`config.mk`:
```
export PLATFORM = ihp-sg13g2
export DESIGN_NAME = aes_sbox_col_feeder
export DESIGN_NICKNAME = d
export VERILOG_FILES = /design/src/rtl/aes_sbox_col_feeder.sv
export SDC_FILE = /design/constraint.sdc
export NUM_CORES = 1
export LEC_CHECK = 0
export BUFFER_PORTS_ARGS = -buffer_cell sg13g2_buf_2
export CORE_MARGIN = 20
export CORE_UTILIZATION = 40
export CTS_BUF_LIST = sg13g2_buf_8
export DETAILED_ROUTE_END_ITERATION = 8
export SYNTH_ARGS = -nofsm -noshare
export SYNTH_HDL_FRONTEND = slang
export SYNTH_SLANG_ARGS = --single-unit
```
`constraint.sdc`:
```
create_clock -name clk -period 1.6 [get_ports clk]
set_clock_uncertainty 0.05 [all_clocks]
set_input_delay 0.16 -clock clk [delete_from_list [all_inputs] [get_ports clk]]
set_output_delay 0.16 -clock clk [all_outputs]
set_load 0.02 [all_outputs]
```
`src/rtl/aes_sbox_col_feeder.sv`:
```
// Valid/ready front end for the four masked S-box lanes of the 32-bit AES core.
// Tracks in-flight columns and buffers lane results in a credit-checked FIFO.
module aes_sbox_col_feeder #(
  parameter int d          = 2,
  parameter int OUT_LAT    = 4,
  parameter int FIFO_DEPTH = 6
) (
  input  logic            clk,
  input  logic            rst,
  input  logic            in_valid,
  output logic            in_ready,
  input  logic [32*d-1:0] in_data,
  input  logic            rnd_fresh,
  output logic            rnd_used,
  output logic [32*d-1:0] sbox_in,
  input  logic [32*d-1:0] sbox_out,
  output logic            out_valid,
  input  logic            out_ready,
  output logic [32*d-1:0] out_data
);

  localparam int W  = 32 * d;
  localparam int CW = $clog2(FIFO_DEPTH + 1);
  localparam int IW = $clog2(OUT_LAT + 1);
  localparam int PW = (FIFO_DEPTH > 1) ? $clog2(FIFO_DEPTH) : 1;

  logic [OUT_LAT-1:0] r_vsr;
  logic [CW-1:0]      r_cnt;
  logic [PW-1:0]      r_wr;
  logic [PW-1:0]      r_rd;
  logic [W-1:0]       r_mem [FIFO_DEPTH];

  logic [IW-1:0] w_inflight;
  logic          w_credit;
  logic          w_issue;
  logic          w_push;
  logic          w_pop;

  function automatic logic [PW-1:0] nxt(input logic [PW-1:0] p);
    return (p == PW'(FIFO_DEPTH - 1)) ? '0 : p + 1'b1;
  endfunction

  always_comb begin
    w_inflight = '0;
    for (int i = 0; i < OUT_LAT; i++)
      w_inflight = w_inflight + IW'(r_vsr[i]);
  end

  // Reserve a FIFO slot for every word still inside the lanes.
  assign w_credit =
    (32'(r_cnt) + 32'(w_inflight)) < 32'(FIFO_DEPTH);

  assign in_ready  = !rst && rnd_fresh && w_credit;
  assign w_issue   = in_valid && in_ready;
  assign rnd_used  = w_issue;
  assign sbox_in   = in_data;

  assign w_push    = r_vsr[OUT_LAT-1];
  assign out_valid = (r_cnt != '0);
  assign w_pop     = out_valid && out_ready;
  assign out_data  = r_mem[r_rd];

  always_ff @(posedge clk) begin
    if (rst) begin
      r_vsr <= '0;
      r_cnt <= '0;
      r_wr  <= '0;
      r_rd  <= '0;
    end else begin
      r_vsr[0] <= w_issue;
      for (int i = 1; i < OUT_LAT; i++)
        r_vsr[i] <= r_vsr[i-1];
      if (w_push)
        r_wr <= nxt(r_wr);
      if (w_pop)
        r_rd <= nxt(r_rd);
      case ({w_push, w_pop})
        2'b10:   r_cnt <= r_cnt + 1'b1;
        2'b01:   r_cnt <= r_cnt - 1'b1;
        default: r_cnt <= r_cnt;
      endcase
    end
  end

  always_ff @(posedge clk) begin
    if (w_push)
      r_mem[r_wr] <= sbox_out;
  end

  a_no_overflow: assert property (
    @(posedge clk) disable iff (rst)
    !(w_push && !w_pop && r_cnt == CW'(FIFO_DEPTH))
  );

endmodule
```
==> impl_metrics.toml, run 1 <==
[drt]
first_iter_violations = 288
drc = 0
wl_per_cell_um = 28.5
ant_nets = 0
wl_um = 56200
drt_first_pass_iters = 6
via_count = 10900
vias_per_cell = 5.53

[power_and_ir_drop]
leakage_nw = 2990
swShare = 0.160
p_int_mw = 17.8
p_seq_frac = 0.665
vdd_drop_max_mv = 8.46
switching_power_mw = 3.39
combPwrFrac = 0.079
power_density_nw_per_um2 = 527
pwr-share-clk = 0.257

[timing]
max_slew_margin = 0.882
finalSetupViolations = 0
worst_slack_ns = 0.0637
period_minus_slack_ns = 1.54
hold_viol = 0
final_max_slew_viol_count = 0
tightest_slew_ns = 0.295
post-route-period-util = 0.960
max_freq_mhz = 651
rsz0062_at_grt = "true"
fin_tns_setup_ns = 0
drv_fanout = 0

[synthesis]
synth_top_cell_by_area = "dfrbpq_1"
synth_compound_area_frac = 0.0369
synthMuxAreaShare = 0.275
ys.warnings.count = 1
seq_area_frac_synth = 0.571
synth_cell_type_count = 28
ys_ff_latch = 400
synthSimpleGateAreaFrac = 0.0426
syn_inst = 1390
synthesis.area_um2 = 34300
syn_avg_cell_area_um2 = 24.7
synth_comb_area_leader = "multiplexers"
synthXorXnorAreaFrac = 0.00254
ys_top_cells_by_area = "dfrbpq_1 57%, mux2_1 20%, mux4_1 7.1%, a21oi_1 3.6%, buf_8 3.3%"
synth_top_area_share = 0.571

[floorplan]
die_w_um = 333
die_area_um2 = 111000
rows = 76
design.core.area_um2 = 84100
ios = 264
die_h_um = 333
initial_core_util = 0.408
tap_cells = 0

[critical_path]
crit_top_cell = "buf_2"
crit_arrival_ns = 1.33
cp_slowest_cell = "mux4_1"
slowest_delay_ns = 0.27
critPathMaxFanout = 8
cp-start-kind = "flip-flop"
setup.worst_path.end_class = "output port"
crit_required_ns = 1.39
cp_cell_sequence = "buf_8 > buf_2 > mux4_1 > nor2_1 > a21oi_1 > buf_2"
worstSetupPathType = "flip-flop to output port"
r2r_slack_ns = 0.17

[clocking]
clk_path_buf_depth = 3
htree_levels = 3
clock_latency_ns = 0.31
cts_made_buffers = 59
clock-root-buffer = "buf_8"
numClockSinks = 400
cts_tree = "done"
clkTransAtPathRegs_ns = 0.03

[hold_path]
min_path_type = "input port to flip-flop"

[global_route]
grt_max_degree = 9
antenna_found_initial = 0
overflow = 0
track_usage = 0.0658
top_usage_layer = "Metal2"
grt_util_metal3 = 0.108
grtUsagemetal4 = 0
grt_pass1_wl_um = 87100
gr-usage-metal2 = 0.161
grt_pass1_vias = 12300

[final_layout]
utilization = 0.477
area_growth_pct = 16.8
fin_nets = 2103
post_layout_nonfiller_instances = 1974
drive_above_1_share = 0.155
n_antenna_cell = 0
fill_cells = 4672

[placement]
gp_congestion = 0.492
pre_cts_slack_ns = 0.209
dp_cells = 1852
dpl.hpwl_um = 41700
port_buffers = 135

[flow_run]
max-cap-violations = 0

[outcome]
outcome = "finished clean"
[power by group through the flow]
stage | registers [mW] | logic [mW] | clock network [mW]
2_1_floorplan | 14.2 | 1.16 | 0
3_3_place_gp | 14.2 | 1.57 | 0
3_5_place_dp | 14.2 | 1.58 | 0
4_1_cts | 14.1 | 1.66 | 5.54
5_1_grt | 14.1 | 1.83 | 5.89
6_report | 14.1 | 1.66 | 5.43
[routing by layer]
metal | wire length, µm | share of wire
Metal5 | 0 | 0
Metal4 | 253 | 0.0045
Metal3 | 24900 | 0.44
Metal2 | 31000 | 0.55
[critical path, delay by kind of cell (launching register included)]
kind	cells	cell delay, ns
buffers and inverters	3	0.39
flip-flops	1	0.22
AO/OA/AOI/OAI	1	0.05
multiplexers	1	0.27
AND/OR/NAND/NOR	1	0.07
[registers in the layout, indices dropped and copies added (netlist names), named ones only]
register and cells:
r_rd 3, r_wr 3, r_cnt 3, r_mem 384
r_vsr 4
[Yosys cell counts]
library cell  count
and4_1            1
buf_8            48
nor4_1            4
nor2b_2           1
nor2b_1          71
nor3_2            2
xnor2_1           4
nor2_2            1
or3_1             2
inv_1             3
xor2_1            2
mux2_1          386
nand2_1           5
nand2b_1          1
buf_1           148
nor2_1           77
or2_1             1
buf_4             6
a21oi_1         135
tiehi             1
mux4_1           64
a221oi_1          2
buf_2            18
a21o_1            1
nand3_1           2
nand2_2           1
dfrbpq_1        400
and3_1            3
[per-stage QoR]
step	hold slack, ns	instance area [µm²]	power (mW)
finish	0.0357	40100	21.1
floorplan	0.213	37200	15.3
global route	0.00106	40100	21.8
detailed placement	0.247	37400	15.8
global placement	0.241	37400	15.8
CTS	0.0000380	39700	21.3
[worst paths after layout]
check                    start            to  cells after the start
setup reg to reg      r_vsr[3]  r_mem[4][48]                      7
setup / recovery     flip-flop   out_data[2]                      6
hold / removal    sbox_out[20]  r_mem[0][20]                      2
hold reg to reg       r_vsr[2]      r_vsr[3]                      1
[placed cells by master, fill, tap and decap left out]
| cell | instances |
|---|---|
| nor2b_1 | 71 |
| buf_1 | 58 |
| mux4_1 | 64 |
| a221oi_1 | 2 |
| nand2_2 | 1 |
| dfrbpq_1 | 396 |
| buf_2 | 190 |
| xnor2_1 | 4 |
| nor4_1 | 4 |
| xor2_1 | 2 |
| and4_1 | 1 |
| a21o_1 | 1 |
| or3_1 | 2 |
| nand3_1 | 2 |
| nand2b_1 | 1 |
| a21oi_1 | 135 |
| dlygate4sd3_1 | 51 |
| inv_1 | 3 |
| and3_1 | 3 |
| dfrbpq_2 | 4 |
| tiehi | 400 |
| buf_8 | 89 |
| or2_1 | 1 |
| nor2_1 | 76 |
| nor3_2 | 2 |
| buf_4 | 17 |
| mux2_1 | 386 |
| nor2b_2 | 1 |
| nand2_1 | 5 |
| nor2_2 | 2 |
[cell families (layout without fill, tap and decap cells)]
logic type	Yosys count	in the layout
buffers and inverters	223	408
muxes	450	450
other	1	400
and+or+nand+nor	172	172
DFF	400	400
AOI/OAI and AO/OA	138	138
xor gates and xnor gates	6	6
[cell type report]
type                       count  area (µm²)  share of cell area
multi-input combinational    766       12300               0.306
tie                          400        2900              0.0724
inverter                       3        16.3            0.000407
clock buffer                  65        1530              0.0382
sequential                   400       19600               0.489
timing repair buffer         340        3790              0.0945
[what timing repair did]
action | CTS | global route
hold buffers | 38 | 13
pin swaps | 1 | 5
resized for setup | 27 | 27
setup buffers | 2 | 4
setup endpoints to repair | 62 | 55
endpoints found under the hold margin | 126 | 30
Note: power is estimated with default switching activity, not from simulation.
==> inputs of run 2 (changes only) <==
PLACE_DENSITY = 0.58   (was not set)
==> impl_metrics.toml, run 2 (synthesized netlist as in run 1, its figures left out) <==
[outcome]
outcome = "finished clean"

[critical_path]
critPathMaxFanout = 8
crit_arrival_ns = 1.27
setup.worst_path.end_class = "output port"
r2r-end = "r_vsr[0]"
r2r_slack_ns = 0.20
cp-start-kind = "flip-flop"
worstSetupPathType = "flip-flop to output port"
reg2regPathDepth = 6
crit_required_ns = 1.39
r2r_start = "r_vsr[0]"

[floorplan]
ios = 264
die_area_um2 = 111000
die_w_um = 333
tap_cells = 0
initial_core_util = 0.408
rows = 76
die_h_um = 333
design.core.area_um2 = 84100

[global_route]
track_usage = 0.0664
overflow = 0
antenna_found_initial = 0
grt_pass1_wl_um = 87200
grt_pass1_vias = 12300
grt_max_degree = 9

[timing]
rsz0062_at_grt = "true"
tightest_slew_ns = 0.318
period_minus_slack_ns = 1.48
hold_viol = 0
fin_tns_setup_ns = 0
max_slew_margin = 0.873
worst_slack_ns = 0.124
drv_fanout = 0
final_max_slew_viol_count = 0
post-route-period-util = 0.923
finalSetupViolations = 0
max_freq_mhz = 677

[power_and_ir_drop]
p_int_mw = 17.9
p_total_mw = 21.4
swShare = 0.162
combPwrFrac = 0.081
p_seq_frac = 0.658
switching_power_mw = 3.46
leakage_nw = 2970
pwr-share-clk = 0.261
vdd_drop_max_mv = 9.65
power_density_nw_per_um2 = 523

[clocking]
clock_latency_ns = 0.31
cts_made_buffers = 60
clkTransAtPathRegs_ns = 0.03
clk_path_buf_depth = 3
htree_levels = 3
cts_tree = "done"
clock-root-buffer = "buf_8"
numClockSinks = 400

[final_layout]
largest_register_ffs = 384
drive_above_1_share = 0.166
fin_nets = 2123
final_cell_mix = "400 x tiehi, 397 x dfrbpq_1, 386 x mux2_1, 177 x buf_2, 123 x a21oi_1"
top_regs = "r_mem x384, r_vsr x4"
top_register = "r_mem"
n_antenna_cell = 0
final_common_cell = "tiehi"
area_growth_pct = 19.0

[hold_path]
hold_end = "r_mem[4][47]"
min_path_cells = 2
min_from = "sbox_out[47]"
min_path_type = "input port to flip-flop"

[drt]
ant_nets = 0
drt_first_pass_iters = 4
wl_per_cell_um = 28.6
wl_um = 57100
drc = 0
via_count = 10900
vias_per_cell = 5.47
first_iter_violations = 295

[flow_run]
max-cap-violations = 0

[placement]
gp_congestion = 0.507
dpl.hpwl_um = 42300
port_buffers = 135
pre_cts_slack_ns = 0.246
[run 2: area by class of cell]
cell class              count  area, µm²
clock buffers              67       1580
clock inverters             2       10.9
fillers                  4621      43300
inverters                   3       16.3
multi-input cells         766      12400
flip-flops and latches    400      19600
tie cells                 400       2900
repair buffers            359       4380
[run 2: timing repair]
item	4_1_cts	5_1_grt
endpoints found under the setup margin	64	53
cloned	0	0
hold buffers	51	10
resized for setup	25	58
setup buffers	0	8
pin swaps	0	9
endpoints found under the hold margin	202	15
[run 2: power groups by stage]
stage	clock network (mW)	logic, mW	registers (mW)
floorplan	0	1.16	14.2
global placement	0	1.58	14.2
detailed placement	0	1.58	14.2
CTS	5.72	1.69	14.1
global route	6.04	1.91	14.1
finish	5.58	1.73	14.1
[run 2: how the worst max path moves through the flow]
stage	end	cells after the start	slack [ns]
3_5_place_dp	out_data[58]	7	0.25
3_3_place_gp	out_data[35]	5	0.27
4_1_cts	out_data[29]	6	0.002
5_1_grt	out_data[42]	8	-0.03
6_report	out_data[58]	7	0.12
2_1_floorplan	rnd_used	5	0.48
[run 2: per-stage QoR]
stage | cells | instance area (µm²) | utilization | hold slack, ns
after floorplan | 1789 | 37200 | - | 0.213
after global placement | 1860 | 37600 | 0.447 | 0.232
after detailed placement | 1860 | 37600 | 0.447 | 0.236
after CTS | 1979 | 40200 | 0.478 | 0.0000721
after global routing | 1997 | 40900 | 0.486 | 0.000544
final | 1997 | 40900 | 0.486 | 0.0429
[run 2: critical path: stages (launching register included)]
cell,delay [ns]
dfrbpq_2,0.20
buf_8,0.10
buf_16,0.09
buf_8,0.09
mux4_1,0.23
nor2_2,0.07
a21oi_2,0.06
buf_8,0.10
[run 2: routing by layer]
metal,wire length [µm],track usage
Metal4,171,0.000114
Metal5,0,0
Metal2,30600,0.154
Metal3,26400,0.115
==> inputs of run 3 (changes only) <==
clock period = 1.67 ns   (was 1.6 ns; I/O delays follow)
==> impl_metrics.toml, run 3 (synthesized netlist as in run 1, its figures left out) <==
[clocking]
clk_path_buf_depth = 3
cts_made_buffers = 59
numClockSinks = 400
clock-root-buffer = "buf_8"
clkTransAtPathRegs_ns = 0.03
clock_latency_ns = 0.32
htree_levels = 3
cts_tree = "done"

[drt]
ant_nets = 0
first_iter_violations = 340
routed-wl-metal4_um = 358
drc = 0
wl_per_cell_um = 29.0
vias_per_cell = 5.47
drt_first_pass_iters = 4
metal2_length_um = 30200
wl_um = 57100
via_count = 10700
wl_metal3_um = 26500

[floorplan]
die_h_um = 333
design.core.area_um2 = 84100
die_w_um = 333
ios = 264
rows = 76
initial_core_util = 0.408
die_area_um2 = 111000
tap_cells = 0

[final_layout]
final_cell_mix = "400 x tiehi, 399 x dfrbpq_1, 386 x mux2_1, 183 x buf_2, 134 x a21oi_1"
fin_nets = 2095
top_register = "r_mem"
post_layout_nonfiller_instances = 1966
drive_above_1_share = 0.147
n_antenna_cell = 0
area_growth_pct = 16.0
final_common_cell = "tiehi"
largest_register_ffs = 384
top_regs = "r_mem x384, r_vsr x4"

[timing]
max_slew_margin = 0.889
max_freq_mhz = 648
final_max_slew_viol_count = 0
finalSetupViolations = 0
drv_fanout = 0
worst_hold_slack_ns = 0.0387
fin_tns_setup_ns = 0
tightest_slew_ns = 0.279
hold_viol = 0
worst_slack_ns = 0.127
rsz0062_at_grt = "true"
post-route-period-util = 0.924
period_minus_slack_ns = 1.54

[critical_path]
slowest_delay_ns = 0.25
path_buf_inv = 3
cp-start-kind = "flip-flop"
path_delay_family = "buffers and inverters"
crit_required_ns = 1.45
r2r-end = "r_mem[5][63]"
cp_slowest_cell = "mux4_1"
crit_arrival_ns = 1.33
setup.worst_path.end_class = "output port"
reg2regPathDepth = 5
critPathMaxFanout = 8
worstSetupPathType = "flip-flop to output port"
cp_cell_sequence = "buf_8 > buf_4 > mux4_1 > nor2_1 > a21oi_1 > buf_2"
r2r_start = "r_vsr[3]"
r2r_slack_ns = 0.31

[hold_path]
min_path_cells = 2
min_from = "sbox_out[43]"
hold_end = "r_mem[2][43]"
min_path_type = "input port to flip-flop"

[power_and_ir_drop]
leakage_nw = 3010
swShare = 0.164
p_int_mw = 17.0
power_density_nw_per_um2 = 510
pwr-share-clk = 0.259
vdd_drop_max_mv = 7.59
switching_power_mw = 3.33
p_seq_frac = 0.663
p_total_mw = 20.3
combPwrFrac = 0.078

[placement]
dp_cells = 1855
pre_cts_slack_ns = 0.260
dpl.hpwl_um = 42800
gp_congestion = 0.506
port_buffers = 135

[global_route]
grt_pass1_wl_um = 87400
track_usage = 0.0667
grt_pass1_vias = 12300
grt_max_degree = 9
overflow = 0
antenna_found_initial = 0

[flow_run]
max-cap-violations = 0

[outcome]
outcome = "finished clean"
==> run 3: cell types whose count changed in the layout (fill, tap and decap cells not counted), sizes merged <==
cell	previous run	this run
buf	365	352
dlygate4sd3	61	45
inv	5	3
==> run 3: how the worst max path moves through the flow <==
stage               cells past startpoint      start  slack, ns           end
global route                            6  flip-flop     -0.007  out_data[60]
finish                                  6  flip-flop       0.13  out_data[21]
CTS                                     6  flip-flop      0.002  out_data[29]
floorplan                               5   r_vsr[3]       0.55      rnd_used
detailed placement                      8  flip-flop       0.26  out_data[59]
global placement                        7  flip-flop       0.29  out_data[35]
==> run 3: cell type report <==
cell class	count	area, µm²
clock buffer	65	1530
fill	4641	44300
inverter	3	16.3
multi-input combinational	766	12300
sequential	400	19600
tie	400	2900
timing repair buffer	332	3510
==> run 3: worst reg2reg max path: cells and delay by family (launching register included) <==
kind                   cells  stage delay [ns]
AND/OR/NAND/NOR            2             0.37
buffers and inverters      2             0.37
flip-flops                 1             0.26
multiplexers               1             0.18
==> run 3: through the flow <==
step | utilization | area (µm²)
finish | 0.473 | 39800
CTS | 0.469 | 39400
global placement | 0.444 | 37400
global route | 0.473 | 39800
floorplan | - | 37200
detailed placement | 0.444 | 37400
==> run 3: timing repair <==
action                     4_1_cts  5_1_grt
setup buffers                    0        1
pin swaps                        0        1
hold buffers                    30       15
resized for setup               13       29
setup endpoints to repair       39       55
hold endpoints to repair        89       40
==> run 3: power groups by stage <==
| stage | sequential [mW] | clock [mW] | combinational (mW) |
|---|---|---|---|
| 6_report | 13.5 | 5.27 | 1.58 |
| 5_1_grt | 13.5 | 5.71 | 1.75 |
| 4_1_cts | 13.5 | 5.37 | 1.58 |
| 3_5_place_dp | 13.6 | 0 | 1.52 |
| 3_3_place_gp | 13.6 | 0 | 1.51 |
| 2_1_floorplan | 13.6 | 0 | 1.11 |
==> run 3: layer usage <==
| layer | vias to the layer above | global-route usage | part of all wire |
|---|---|---|---|
| Metal2 | 4750 | 0.156 | 0.53 |
| Metal1 | 5947 | - | - |
| Metal4 | 0 | 0.000114 | 0.0063 |
| Metal3 | 50 | 0.115 | 0.46 |
| Metal5 | - | 0 | 0 |
